$ cat src/rtl/mc_alu_if.sv
// ---------------------------------------------------------------------------
// mc_alu_if
// Bundles the control-unit side of the multi-cycle ALU: request (start,
// control, A, B) and response (C0, C1, zero, busy, done, div0).
//   master : control unit / testbench (drives start, control, A, B)
//   slave  : mc_alu (drives C0, C1, zero, busy, done, div0)
// WIDTH must match the WIDTH of the attached mc_alu.
// ---------------------------------------------------------------------------
interface mc_alu_if #(
    parameter int WIDTH = 32
);
    logic             start;
    logic [3:0]       control;
    logic [WIDTH-1:0] A;
    logic [WIDTH-1:0] B;
    logic [WIDTH-1:0] C0;
    logic [WIDTH-1:0] C1;
    logic             zero;
    logic             busy;
    logic             done;
    logic             div0;

    modport master (
        output start, control, A, B,
        input  C0, C1, zero, busy, done, div0
    );

    modport slave (
        input  start, control, A, B,
        output C0, C1, zero, busy, done, div0
    );
endinterface

$ cat src/rtl/mc_alu.sv
// ---------------------------------------------------------------------------
// mc_alu
// Multi-cycle ALU. Single-cycle ops (add, sub, and, or, ror, rol, shr, shra,
// shl, neg, not) complete on the accepting edge. Multiply (shift-add) and
// divide (restoring) iterate one bit per clock for WIDTH edges, producing a
// 2*WIDTH product on {C1,C0} or quotient/remainder on C0/C1.
// Ports:
//   clk   rising-edge clock
//   rstn  synchronous active-low reset
//   bus   mc_alu_if.slave: start/control/A/B in, C0/C1/zero/busy/done/div0 out
// Build option:
//   MC_ALU_SIGNED_EN  when defined, mul/div operate on two's complement
//                     operands (magnitudes iterated, signs fixed at the end).
// ---------------------------------------------------------------------------
module mc_alu #(
    parameter int WIDTH = 32,
    parameter int SHW   = $clog2(WIDTH)
) (
    input logic     clk,
    input logic     rstn,
    mc_alu_if.slave bus
);

`ifdef MC_ALU_SIGNED_EN
    localparam bit SIGNED_EN = 1'b1;
`else
    localparam bit SIGNED_EN = 1'b0;
`endif

    localparam logic [WIDTH-1:0] ONE = WIDTH'(1);

    typedef enum logic {IDLE, RUN} state_t;

    state_t state, state_nxt;

    logic [SHW-1:0]   cnt;
    logic [WIDTH-1:0] hi, lo, opnd;
    logic             is_div, neg_q, neg_r, div_by0;
    logic [WIDTH-1:0] c0, c1;
    logic             zero, done, div0;

    logic                    accept, multi, sa, sb;
    logic [SHW-1:0]          shamt;
    logic signed [WIDTH-1:0] a_s;
    logic [WIDTH-1:0]        sc_res;
    logic [WIDTH:0]          msum, shifted;
    logic [WIDTH-1:0]        mhi, mlo, dhi, dlo, diff;
    logic                    ge;
    logic [2*WIDTH-1:0]      prod;
    logic [WIDTH-1:0]        res0, res1;

    function automatic logic [WIDTH-1:0] cond_neg(input logic [WIDTH-1:0] v, input logic n);
        return n ? ('0 - v) : v;
    endfunction

    function automatic logic [2*WIDTH-1:0] cond_neg2(input logic [2*WIDTH-1:0] v, input logic n);
        return n ? ('0 - v) : v;
    endfunction

    assign accept = bus.start && (state == IDLE);
    assign multi  = (bus.control == 4'd9) || (bus.control == 4'd10);
    assign sa     = SIGNED_EN & bus.A[WIDTH-1];
    assign sb     = SIGNED_EN & bus.B[WIDTH-1];
    assign shamt  = bus.B[SHW-1:0];
    assign a_s    = bus.A;

    always_comb begin
        sc_res = '0;
        case (bus.control)
            4'd0:    sc_res = bus.A + bus.B;
            4'd1:    sc_res = bus.A + ~bus.B + ONE;
            4'd2:    sc_res = bus.A & bus.B;
            4'd3:    sc_res = bus.A | bus.B;
            4'd4:    sc_res = (bus.A >> shamt) | (bus.A << (WIDTH - int'(shamt)));
            4'd5:    sc_res = (bus.A << shamt) | (bus.A >> (WIDTH - int'(shamt)));
            4'd6:    sc_res = bus.A >> shamt;
            4'd7:    sc_res = a_s >>> shamt;
            4'd8:    sc_res = bus.A << shamt;
            4'd11:   sc_res = '0 - bus.A;
            4'd12:   sc_res = ~bus.A;
            default: sc_res = '0;
        endcase
    end

    // Iteration step: multiply shifts {carry,hi,lo} right after a conditional
    // add; divide shifts the next dividend bit into the partial remainder and
    // subtracts the divisor when it fits. A zero divisor always "fits", which
    // naturally yields quotient all-ones and remainder equal to the dividend.
    always_comb begin
        msum    = {1'b0, hi} + (lo[0] ? {1'b0, opnd} : '0);
        mhi     = msum[WIDTH:1];
        mlo     = {msum[0], lo[WIDTH-1:1]};
        shifted = {hi, lo[WIDTH-1]};
        ge      = shifted >= {1'b0, opnd};
        diff    = shifted[WIDTH-1:0] - opnd;
        dhi     = ge ? diff : shifted[WIDTH-1:0];
        dlo     = {lo[WIDTH-2:0], ge};
    end

    // Final-edge results with sign correction applied in the same edge.
    always_comb begin
        prod = cond_neg2({mhi, mlo}, neg_q);
        res0 = prod[WIDTH-1:0];
        res1 = prod[2*WIDTH-1:WIDTH];
        if (is_div) begin
            res0 = div_by0 ? '1 : cond_neg(dlo, neg_q);
            res1 = cond_neg(dhi, neg_r);
        end
    end

    always_comb begin
        state_nxt = state;
        case (state)
            IDLE:    if (accept && multi) state_nxt = RUN;
            RUN:     if (cnt == '0) state_nxt = IDLE;
            default: state_nxt = IDLE;
        endcase
    end

    always_ff @(posedge clk) begin
        if (!rstn) state <= IDLE;
        else       state <= state_nxt;
    end

    // Control and architectural outputs
    always_ff @(posedge clk) begin
        if (!rstn) begin
            cnt  <= '0;
            c0   <= '0;
            c1   <= '0;
            zero <= 1'b0;
            done <= 1'b0;
            div0 <= 1'b0;
        end else begin
            done <= 1'b0;
            if (accept) begin
                div0 <= 1'b0;
                cnt  <= SHW'(WIDTH - 1);
                if (!multi) begin
                    c0   <= sc_res;
                    c1   <= '0;
                    zero <= (sc_res == '0);
                    done <= 1'b1;
                end
            end
            if (state == RUN) begin
                cnt <= cnt - 1'b1;
                if (cnt == '0) begin
                    c0   <= res0;
                    c1   <= res1;
                    zero <= (res0 == '0);
                    done <= 1'b1;
                    div0 <= is_div & div_by0;
                end
            end
        end
    end

    // Iteration datapath: loaded with operand magnitudes at accept
    always_ff @(posedge clk) begin
        if (accept && multi) begin
            is_div  <= (bus.control == 4'd9);
            div_by0 <= (bus.B == '0);
            neg_q   <= sa ^ sb;
            neg_r   <= sa;
            hi      <= '0;
            if (bus.control == 4'd9) begin
                lo   <= cond_neg(bus.A, sa);
                opnd <= cond_neg(bus.B, sb);
            end else begin
                lo   <= cond_neg(bus.B, sb);
                opnd <= cond_neg(bus.A, sa);
            end
        end else if (state == RUN) begin
            hi <= is_div ? dhi : mhi;
            lo <= is_div ? dlo : mlo;
        end
    end

    assign bus.C0   = c0;
    assign bus.C1   = c1;
    assign bus.zero = zero;
    assign bus.busy = (state == RUN);
    assign bus.done = done;
    assign bus.div0 = div0;

endmodule
$ cat src/flat_wrapper.sv
// flat-port wrapper written by rule: the top's interface ports become plain ports
module mc_alu_flat 
#(
    parameter int WIDTH = 32,
    parameter int SHW   = $clog2(WIDTH)
)
  (clk, rstn, bus_start, bus_control, bus_A, bus_B, bus_C0, bus_C1, bus_zero, bus_busy, bus_done, bus_div0);
  mc_alu_if #(.WIDTH(WIDTH)) bus_i ();
  input logic clk;
  input logic rstn;
  input wire logic [$bits(bus_i.start)-1:0] bus_start;
  input wire logic [$bits(bus_i.control)-1:0] bus_control;
  input wire logic [$bits(bus_i.A)-1:0] bus_A;
  input wire logic [$bits(bus_i.B)-1:0] bus_B;
  output wire logic [$bits(bus_i.C0)-1:0] bus_C0;
  output wire logic [$bits(bus_i.C1)-1:0] bus_C1;
  output wire logic [$bits(bus_i.zero)-1:0] bus_zero;
  output wire logic [$bits(bus_i.busy)-1:0] bus_busy;
  output wire logic [$bits(bus_i.done)-1:0] bus_done;
  output wire logic [$bits(bus_i.div0)-1:0] bus_div0;
  assign bus_i.start = bus_start;
  assign bus_i.control = bus_control;
  assign bus_i.A = bus_A;
  assign bus_i.B = bus_B;
  assign bus_C0 = bus_i.C0;
  assign bus_C1 = bus_i.C1;
  assign bus_zero = bus_i.zero;
  assign bus_busy = bus_i.busy;
  assign bus_done = bus_i.done;
  assign bus_div0 = bus_i.div0;
  mc_alu #(.WIDTH(WIDTH), .SHW(SHW)) u_core (.clk(clk), .rstn(rstn), .bus(bus_i));
endmodule
$ cat config.mk
export PLATFORM = asap7
export DESIGN_NAME = mc_alu_flat
export DESIGN_NICKNAME = d
export VERILOG_FILES = /design/src/rtl/mc_alu_if.sv /design/src/rtl/mc_alu.sv /design/src/flat_wrapper.sv
export SDC_FILE = /design/constraint.sdc
export NUM_CORES = 1
export LEC_CHECK = 0
export BUFFER_PORTS_ARGS = -buffer_cell BUFx3_ASAP7_75t_R
export CAP_MARGIN = 20
export CORE_MARGIN = 1
export CORE_UTILIZATION = 45
export CORNER = TC
export CTS_CLUSTER_DIAMETER = 10
export DETAILED_ROUTE_END_ITERATION = 10
export HOLD_SLACK_MARGIN = 12.0
export PLACE_DENSITY = 0.64
export SLEW_MARGIN = 0
export SYNTH_ARGS = -nofsm -noshare
export SYNTH_HDL_FRONTEND = slang
export SYNTH_SLANG_ARGS = --single-unit
$ cat constraint.sdc
# times in ps, capacitances in fF
create_clock -name clk -period 840 [get_ports clk]
set_input_delay 84 -clock clk [delete_from_list [all_inputs] [get_ports clk]]
set_output_delay 84 -clock clk [all_outputs]
set_load 5 [all_outputs]
== After elaboration in Yosys (flattened, before gate mapping) ==
Cells that the tools add are included.

* Register bits: 171
* Input bits: 71
* Output and inout port bits: 68
* Logic and storage cells: 91

* Add/sub/neg operators: 8
* $lt $le $gt $ge: 1
* Equality and inequality tests: 12
* Shifts and indexed selects: 5
* Multiplexer cells: 35
* Bitwise gates (word level): 8
* Reductions and logical operators: 10

{| class="wikitable"
|+ Operators by type and width
! cell !! number
|-
| $mux 32 || 18
|-
| $pmux 32 s11 || 1
|-
| $logic_not 32->1 || 3
|-
| $or 32x32->32 || 3
|-
| $add 32x32->32 || 2
|-
| $not 32->32 || 2
|-
| $add 32x33->33 || 1
|-
| $ge 33x32->1 || 1
|-
| $add 32x1->32 const B || 1
|-
| $and 32x32->32 || 1
|-
| $shl 32x32->32 || 1
|-
| $shl 32x5->32 || 1
|-
| $shr 32x32->32 || 1
|-
| $shr 32x5->32 || 1
|-
| $sshr 32x5->32 || 1
|-
| $sub 1x32->32 const A || 1
|-
| $sub 32x32->32 || 1
|-
| $eq 4x4->1 const B || 5
|-
| $eq 4x3->1 const B || 4
|-
| $mux 1 || 13
|-
| $mux 5 || 2
|-
| $eq 4x2->1 const B || 2
|-
| $sub 6x5->7 const A || 1
|-
| $logic_not 5->1 || 1
|-
| 9 further kinds || 11
|}

== Logic depth before layout (Yosys ltp) ==
Gate-level depths: netlist of the first run.

* Word-level depth: 9
* Depth in mapped cells: 21

== Least setup slack after synthesis of the first run ==
No wires, ideal clock.

* Path kind: register -> register
* Start: register u_core.lo[0]
* End: register u_core.c1[25], in the netlist u_core.bus.C1[25]
* Setup time: 20.5 ps
* Data arrival time: 705.3 ps
* Path slack: 114.2 ps
* Stages on the path, launching flop included: 22
* Period minus slack after synthesis: 725.8 ps
* Cell sequence: DFFHQNx1 BUFx2 BUFx2 BUFx2 BUFx2 BUFx2 BUFx2 BUFx2 OR2x2 FAx1 OA21x2 OA21x2 OA21x2 OA211x2 OA31x2 OR3x1 AO21x1 AO21x1 XOR2x2 AND2x2 AO21x1 AO32x1

* Longest elaborated chain between the ends: 5

{| class="wikitable"
|+ RTL lines
! what !! RTL line !! text
|-
| from (decl) || mc_alu.sv:37 || <nowiki>logic [WIDTH-1:0] hi, lo, opnd;</nowiki>
|-
| from (signal assigned) || mc_alu.sv:168 || <nowiki>lo <= cond_neg(bus.A, sa);</nowiki>
|-
| from (signal assigned) || mc_alu.sv:171 || <nowiki>lo <= cond_neg(bus.B, sb);</nowiki>
|-
| from (signal assigned) || mc_alu.sv:176 || <nowiki>lo <= is_div ? dlo : mlo;</nowiki>
|-
| $mux 32 || mc_alu.sv:90 || <nowiki>msum = {1'b0, hi} + (lo[0] ? {1'b0, opnd} : '0);</nowiki>
|-
| $add 32x33->33 || mc_alu.sv:90 ||
|-
| $mux 32 || mc_alu.sv:105 || <nowiki>if (is_div) begin</nowiki>
|-
| $mux 32 || mc_alu.sv:148 || <nowiki>if (cnt == '0) begin</nowiki>
|-
| $mux 32 || mc_alu.sv:146 || <nowiki>if (state == RUN) begin</nowiki>
|-
| to (signal assigned) || mc_alu.sv:150 || <nowiki>c1 <= res1;</nowiki>
|-
| to (decl) || mc_alu.sv:39 || <nowiki>logic [WIDTH-1:0] c0, c1;</nowiki>
|}

No other way between the ends.
A chain may end at the register's enable or synchronous reset.

== Worst setup path after layout of the first run ==
* Start: input bus_B[1]
* End: register u_core.zero, in the netlist u_core.bus.zero

* Longest elaborated chain between the ends: 9
* Elaborated cells between the ends (all ways): 20

{| class="wikitable"
|+ RTL lines
! what !! RTL line !! text
|-
| from (decl) || flat_wrapper.sv:14 || <nowiki>input wire logic [$bits(bus_i.B)-1:0] bus_B;</nowiki>
|-
| $not 32->32 / $sub 6x5->7 (equally long branches) || mc_alu.sv:71, mc_alu.sv:74, mc_alu.sv:75 ||
|-
| $add 32x32->32 (tied with other cells) || mc_alu.sv:71 || <nowiki>4'd1: sc_res = bus.A + ~bus.B + ONE;</nowiki>
|-
| $add 32x1->32 (tied with other cells) || mc_alu.sv:71 ||
|-
| $pmux 32 s11 * || mc_alu.sv:69 || <nowiki>case (bus.control)</nowiki>
|-
| $logic_not 32->1 * || mc_alu.sv:142 || <nowiki>zero <= (sc_res == '0);</nowiki>
|-
| $mux 1 * || mc_alu.sv:139 || <nowiki>if (!multi) begin</nowiki>
|-
| $mux 1 * || mc_alu.sv:136 || <nowiki>if (accept) begin</nowiki>
|-
| $mux 1 || mc_alu.sv:148 ||
|-
| $mux 1 * || mc_alu.sv:146 ||
|-
| to (signal assigned) || mc_alu.sv:142 ||
|-
| to (signal assigned) || mc_alu.sv:151 || <nowiki>zero <= (res0 == '0);</nowiki>
|-
| to (decl) || mc_alu.sv:40 || <nowiki>logic zero, done, div0;</nowiki>
|}

Mark *: on every way between the ends. The rest lies on a longest branch, timed or not.

==> results of run 1 <==
## routing by layer
layer | GRT usage | routed length [um]
M7 | 0.00393 | 40
M5 | 0.0449 | 661
M4 | 0.0819 | 2840
M2 | 0.372 | 5030
M6 | 0.00322 | 81
M3 | 0.313 | 6970
## final timing paths
path / slack, ps / endpoint / cells past startpoint / from
setup / recovery: 158 / u_core.bus.zero$_SDFF_PN0_ / 15 / bus_B[1]
hold reg to reg: 56 / u_core.div_by0$_DFFE_PP_ / 1 / u_core.div_by0$_DFFE_PP_
hold / removal: 47 / u_core.lo[27]$_DFFE_PP_ / 3 / bus_B[27]
setup reg to reg: 169 / u_core.bus.C1[16]$_SDFF_PN0_ / 12 / u_core.opnd[14]$_DFFE_PP_
## registers in the layout, summed over array words and instances (netlist names), 5 cells and up
signal	cells
u_core.opnd	32
u_core.lo	32
u_core.cnt	5
u_core.bus.C0	32
u_core.bus.C1	32
u_core.hi	32
## cell families (layout without fill, tap and decap cells)
family                     Yosys count  count (layout)  share of synthesized area
AOI/OAI and AO/OA                 1496            1496                      0.410
xor gates and xnor gates           228             228                     0.0862
adders and majority gates          102             102                     0.0324
buffers and inverters              659             512                     0.0942
DFF                                171             171                      0.117
and+or+nand+nor                   1208            1208                      0.260
## layout make-up
| type | instances | area (um^2) | area share |
|---|---|---|---|
| clock inverter | 11 | 2.54 | 0.00587 |
| timing repair buffer | 190 | 16.9 | 0.0392 |
| sequential | 171 | 49.9 | 0.116 |
| clock buffer | 21 | 6.82 | 0.0158 |
| inverter | 290 | 12.7 | 0.0295 |
| multi-input combinational | 3034 | 335 | 0.775 |
| tap | 283 | 8.25 | 0.0191 |
## layout by cell type, fill, tap and decap left out, types with 94 or more instances in the layout
master    netlist  layout
AND2x2        261     261
AND3x1        158     158
AO21x1        410     410
AO221x1       113     113
AOI21x1       127     127
BUFx3          15     184
DFFHQNx1      171     168
INVx1         290     286
MAJx2          97      97
NAND2x1       171     171
NOR2x1        140     140
OA211x2       255     255
OA21x2        205     205
OAI21x1        98      98
OR2x2          94      94
OR3x1         214     214
XNOR2x2       164     164
## critical path: cells and delay by family
kind,cells,cell delay (ps)
buffers and inverters,2,104
AOI/OAI and AO/OA,4,143
and+or+nand+nor,9,385
## power groups by stage
stage | combinational [mW] | clock, mW | sequential [mW]
finish | 1.29 | 0.305 | 0.459
global route | 1.33 | 0.315 | 0.465
floorplan | 1.19 | 0 | 0.393
global placement | 1.26 | 0 | 0.466
CTS | 1.27 | 0.307 | 0.458
detailed placement | 1.27 | 0 | 0.466
## stage by stage
step / area [um^2] / util / hold slack, ps
4_1_cts: 432 / 0.462 / 41.9
2_1_floorplan: 425 / - / 51.0
3_5_place_dp: 423 / 0.452 / 55.0
5_1_grt: 432 / 0.462 / 47.5
6_report: 432 / 0.462 / 47.1
3_3_place_gp: 423 / 0.452 / 54.9
==> impl_metrics.tcl, run 1 <==
set metrics [dict create \
    status "finished clean" \
    p_sw_frac 0.433 \
    ctsResizeCount 0 \
    synth_cell_types 46 \
    crit_fanout 31 \
    netlist_top_cells_count "AO21x1 (410), BUFx2 (351), INVx1 (290), AND2x2 (261), OA211x2 (255)" \
    layout-drive-gt1-share 0.387 \
    cp_slowest_stage_delay_ps 68 \
    dpl.cell_count 3968 \
    fin_crit_ps 682 \
    place_hpwl_mm 12.0 \
    cts_tree "done" \
    ys_async_sr_fraction 0 \
    die_area_mm2 0.00107 \
    required_ps 900 \
    final.setup_skew_ps 12.9 \
    min_path_type "input port to flip-flop" \
    grt_pass1_vias 32900 \
    vdd.ir_drop.worst_mv 2.27 \
    crit_slowest_cell "AND2x2" \
    synth.most_common_cell "AO21x1" \
    synth_top_area_cell "DFFHQNx1" \
    track_usage 0.167 \
    remaining_drc_errors 0 \
    fillCellCount 5103 \
    die_h_um 32.7 \
    cp_cell_sequence "BUFx3, BUFx3, AND2x2, OA211x2, OR4x1, NAND3x1, OA211x2, AND4x1, OA221x2, AND5x1, AND4x1, AND5x1, AND5x1, AND5x1, OA21x2" \
    seqPwrFrac 0.223 \
    htreeDepth 4 \
    wl_per_cell_um 3.91 \
    syn_nets 3940 \
    fmax_mhz 1470 \
    initial_core_util 0.454 \
    yosys_register_bits 171 \
    core_um2 936 \
    fin_ws_ps 158 \
    power.share.combinational 0.628 \
    pwr_density_cell_mw_per_mm2 4750 \
    cts_buffers 17 \
    finalNonFillerCells 4000 \
    yosys_warnings 1 \
    netlist_area_um2 425 \
    dp_worst_setup_slack_ps 101 \
    worst_slew_pin_slew_ps 249 \
    dr_total_vias 40500 \
    period_share 0.812 \
    p_leak_nw 371 \
    crit_top_cell "AND5x1" \
    cts-root-buf "BUFx8" \
    ant_nets 0 \
    worstPathArrival_ps 743 \
    p_int_mw 1.16 \
    die_x_um 32.7 \
    place.gp.congestion 0.780 \
    startpoint_type "input port" \
    finalHoldViolations 0 \
    slew_viol_final 0 \
    p_switching_mw 0.889 \
    vias_per_cell 10.1 \
    yosys_most_used_dff "DFFHQNx1" \
    n_antenna_cell 0 \
    rsz0062_at_grt "no" \
    grt_pass1_wl_mm 21.6 \
    cts.sinks 171 \
    port_buffers 138 \
    syn_avg_cell_area_um2 0.110 \
    path_clk_slew_ps 17 \
    ys_seq_area_frac 0.117 \
    cts_setup_buffers 0 \
    num_io_pins 139 \
    fp-row-count 113 \
    clk_latency_ps 88 \
    tns_ps 0 \
    syn2layout_area_growth_pct 1.73 \
    p_total_mw 2.05 \
    synthTopCellsByArea "DFFHQNx1 (12%), AO21x1 (8.4%), OA211x2 (7.0%)" \
    drv_cap 0 \
    cp-end-kind "flip-flop" \
    path_class "input port to flip-flop" \
    nets 3780 \
    slew_headroom 0.222 \
    grt_max_degree 88 \
    syn_inst 3864 \
    postCtsHoldBufs 0 \
    overflow 0 \
    setup_viol 0 \
    wl_mm 15.6 \
    drt-initial-drc-count 1494 \
    clkPwrFrac 0.149 \
    clockBufferDepth 2 \
    yosysTopAreaCellShare 0.117 \
    first_pass_iters 5 \
]
Power figures use the tool's default switching activity.
==> run 2: changes to the inputs <==
==> constraint.sdc (replaced) <==
# times in ps, capacitances in fF
create_clock -name clk -period 660 [get_ports clk]
set_input_delay 66 -clock clk [delete_from_list [all_inputs] [get_ports clk]]
set_output_delay 66 -clock clk [all_outputs]
set_load 5 [all_outputs]
==> impl_metrics.tcl, run 2 (synthesis results as in run 1) <==
set metrics [dict create \
    fin_crit_ps 588 \
    dr_total_vias 41000 \
    die_x_um 32.7 \
    remaining_drc_errors 0 \
    cts-root-buf "BUFx8" \
    path_clk_slew_ps 17 \
    wl_mm 15.6 \
    core_um2 936 \
    r2r-end "u_core.bus.zero$_SDFF_PN0_" \
    wl_per_cell_um 3.79 \
    die_area_mm2 0.00107 \
    p_total_mw 2.65 \
    drv_cap 0 \
    first_pass_iters 5 \
    num_io_pins 139 \
    place_hpwl_mm 12.3 \
    fin_ws_ps 72.0 \
    slew_headroom 0.273 \
    final_common_cell "AO21x1" \
    place.gp.congestion 0.794 \
    clk_latency_ps 84 \
    min_path_type "input port to flip-flop" \
    tns_ps 0 \
    cp-end-kind "flip-flop" \
    status "finished clean" \
    cts_setup_buffers 0 \
    multiInputGateArea_um2 335 \
    grt_max_degree 80 \
    pwr_density_cell_mw_per_mm2 5990 \
    fillCellCount 5005 \
    setup_viol 0 \
    placement.cell_area_um2 434 \
    cts_buffers 17 \
    nets 3891 \
    port_buffers 138 \
    drt-initial-drc-count 1242 \
    crit_fanout 18 \
    die_h_um 32.7 \
    r2r_setup_slack_ps 72 \
    overflow 0 \
    slew_viol_final 0 \
    finalHoldViolations 0 \
    hp-start "bus_B[27]" \
    track_usage 0.166 \
    initial_core_util 0.454 \
    regToRegStartpoint "u_core.hi[4]$_SDFFE_PP0P_" \
    grt_pass1_wl_mm 21.7 \
    postCtsHoldBufs 0 \
    startpoint_type "flip-flop" \
    seqCellArea_um2 49.9 \
    worstPathArrival_ps 656 \
    grt_pass1_vias 33300 \
    vdd.ir_drop.worst_mv 4.34 \
    path_class "flip-flop to flip-flop" \
    required_ps 728 \
    ctsResizeCount 0 \
    p_leak_nw 389 \
    fmax_mhz 1700 \
    htreeDepth 4 \
    ant_nets 0 \
    cts.sinks 171 \
    layout_common_cells "AO21x1 (410), INVx1 (286), BUFx3 (276)" \
    layout-drive-gt1-share 0.404 \
    r2r_cells 13 \
    vias_per_cell 9.98 \
    worst_slew_pin_slew_ps 233 \
    hold_depth 3 \
    final_cell_area_um2 442 \
    fp-row-count 113 \
    cts_tree "done" \
    dp_worst_setup_slack_ps 19.1 \
    rsz0062_at_grt "no" \
    final.setup_skew_ps 8.85 \
    period_share 0.891 \
    hold_path_end "u_core.lo[27]$_DFFE_PP_" \
    syn2layout_area_growth_pct 4.12 \
    clockBufferDepth 2 \
    n_antenna_cell 0 \
]
[run 2: how the worst max path moves through the flow]
stage                               from                      endpoint  cells past startpoint
3_3_place_gp                    bus_B[0]    u_core.bus.zero$_SDFF_PN0_                     16
5_1_grt        u_core.hi[4]$_SDFFE_PP0P_    u_core.bus.zero$_SDFF_PN0_                     13
6_report       u_core.hi[4]$_SDFFE_PP0P_    u_core.bus.zero$_SDFF_PN0_                     13
3_5_place_dp                    bus_B[0]    u_core.bus.zero$_SDFF_PN0_                     16
2_1_floorplan     u_core.lo[0]$_DFFE_PP_  u_core.bus.C1[25]$_SDFF_PN0_                     21
4_1_cts           u_core.lo[0]$_DFFE_PP_  u_core.bus.C1[30]$_SDFF_PN0_                     14
[run 2: metrics by stage]
stage | hold slack, ps | instances | utilization
6_report | 33.6 | 4110 | 0.473
5_1_grt | 31.7 | 4110 | 0.473
4_1_cts | 28.0 | 4110 | 0.473
3_5_place_dp | 55.3 | 4079 | 0.463
3_3_place_gp | 54.9 | 4079 | 0.463
2_1_floorplan | 51.0 | 3864 | -
[run 2: layout make-up]
cell class,instances,share of cell area
Inverter,290,0.0288
Clock buffer,25,0.0174
Tap cell,283,0.0187
Clock inverter,6,0.00191
Timing Repair Buffer,301,0.0632
Sequential cell,171,0.113
Multi-Input combinational cell,3034,0.757
[run 2: where the power goes]
| group | leakage [nW] | internal, mW | total, mW | switching [mW] |
|---|---|---|---|---|
| combinational | 337 | 0.833 | 1.69 | 0.852 |
| sequential | 38.7 | 0.435 | 0.564 | 0.129 |
| clock | 13.0 | 0.256 | 0.399 | 0.143 |
| total | 389 | 1.52 | 2.65 | 1.12 |
[run 2: layer usage]
layer / GRT usage / vias to the layer above / wire, um
M7: 0.00176 / - / 17
M2: 0.372 / 22000 / 4990
M5: 0.0497 / 64 / 747
M1: - / 14000 / -
M3: 0.309 / 4335 / 6890
M6: 0.00127 / 8 / 58
M4: 0.0839 / 631 / 2870
[run 2: worst max-delay path, stage by stage, from the launching register on]
cell and delay (ps):
DFFHQNx1 81, INVx1 25, OA211x2 50, OR4x1 43, OA21x2 30, OA211x2 36, OA211x2 36, OA211x2 35
OA21x2 37, OR2x2 58, OA21x2 48, OR5x1 45, OAI21x1 13, OA21x2 28
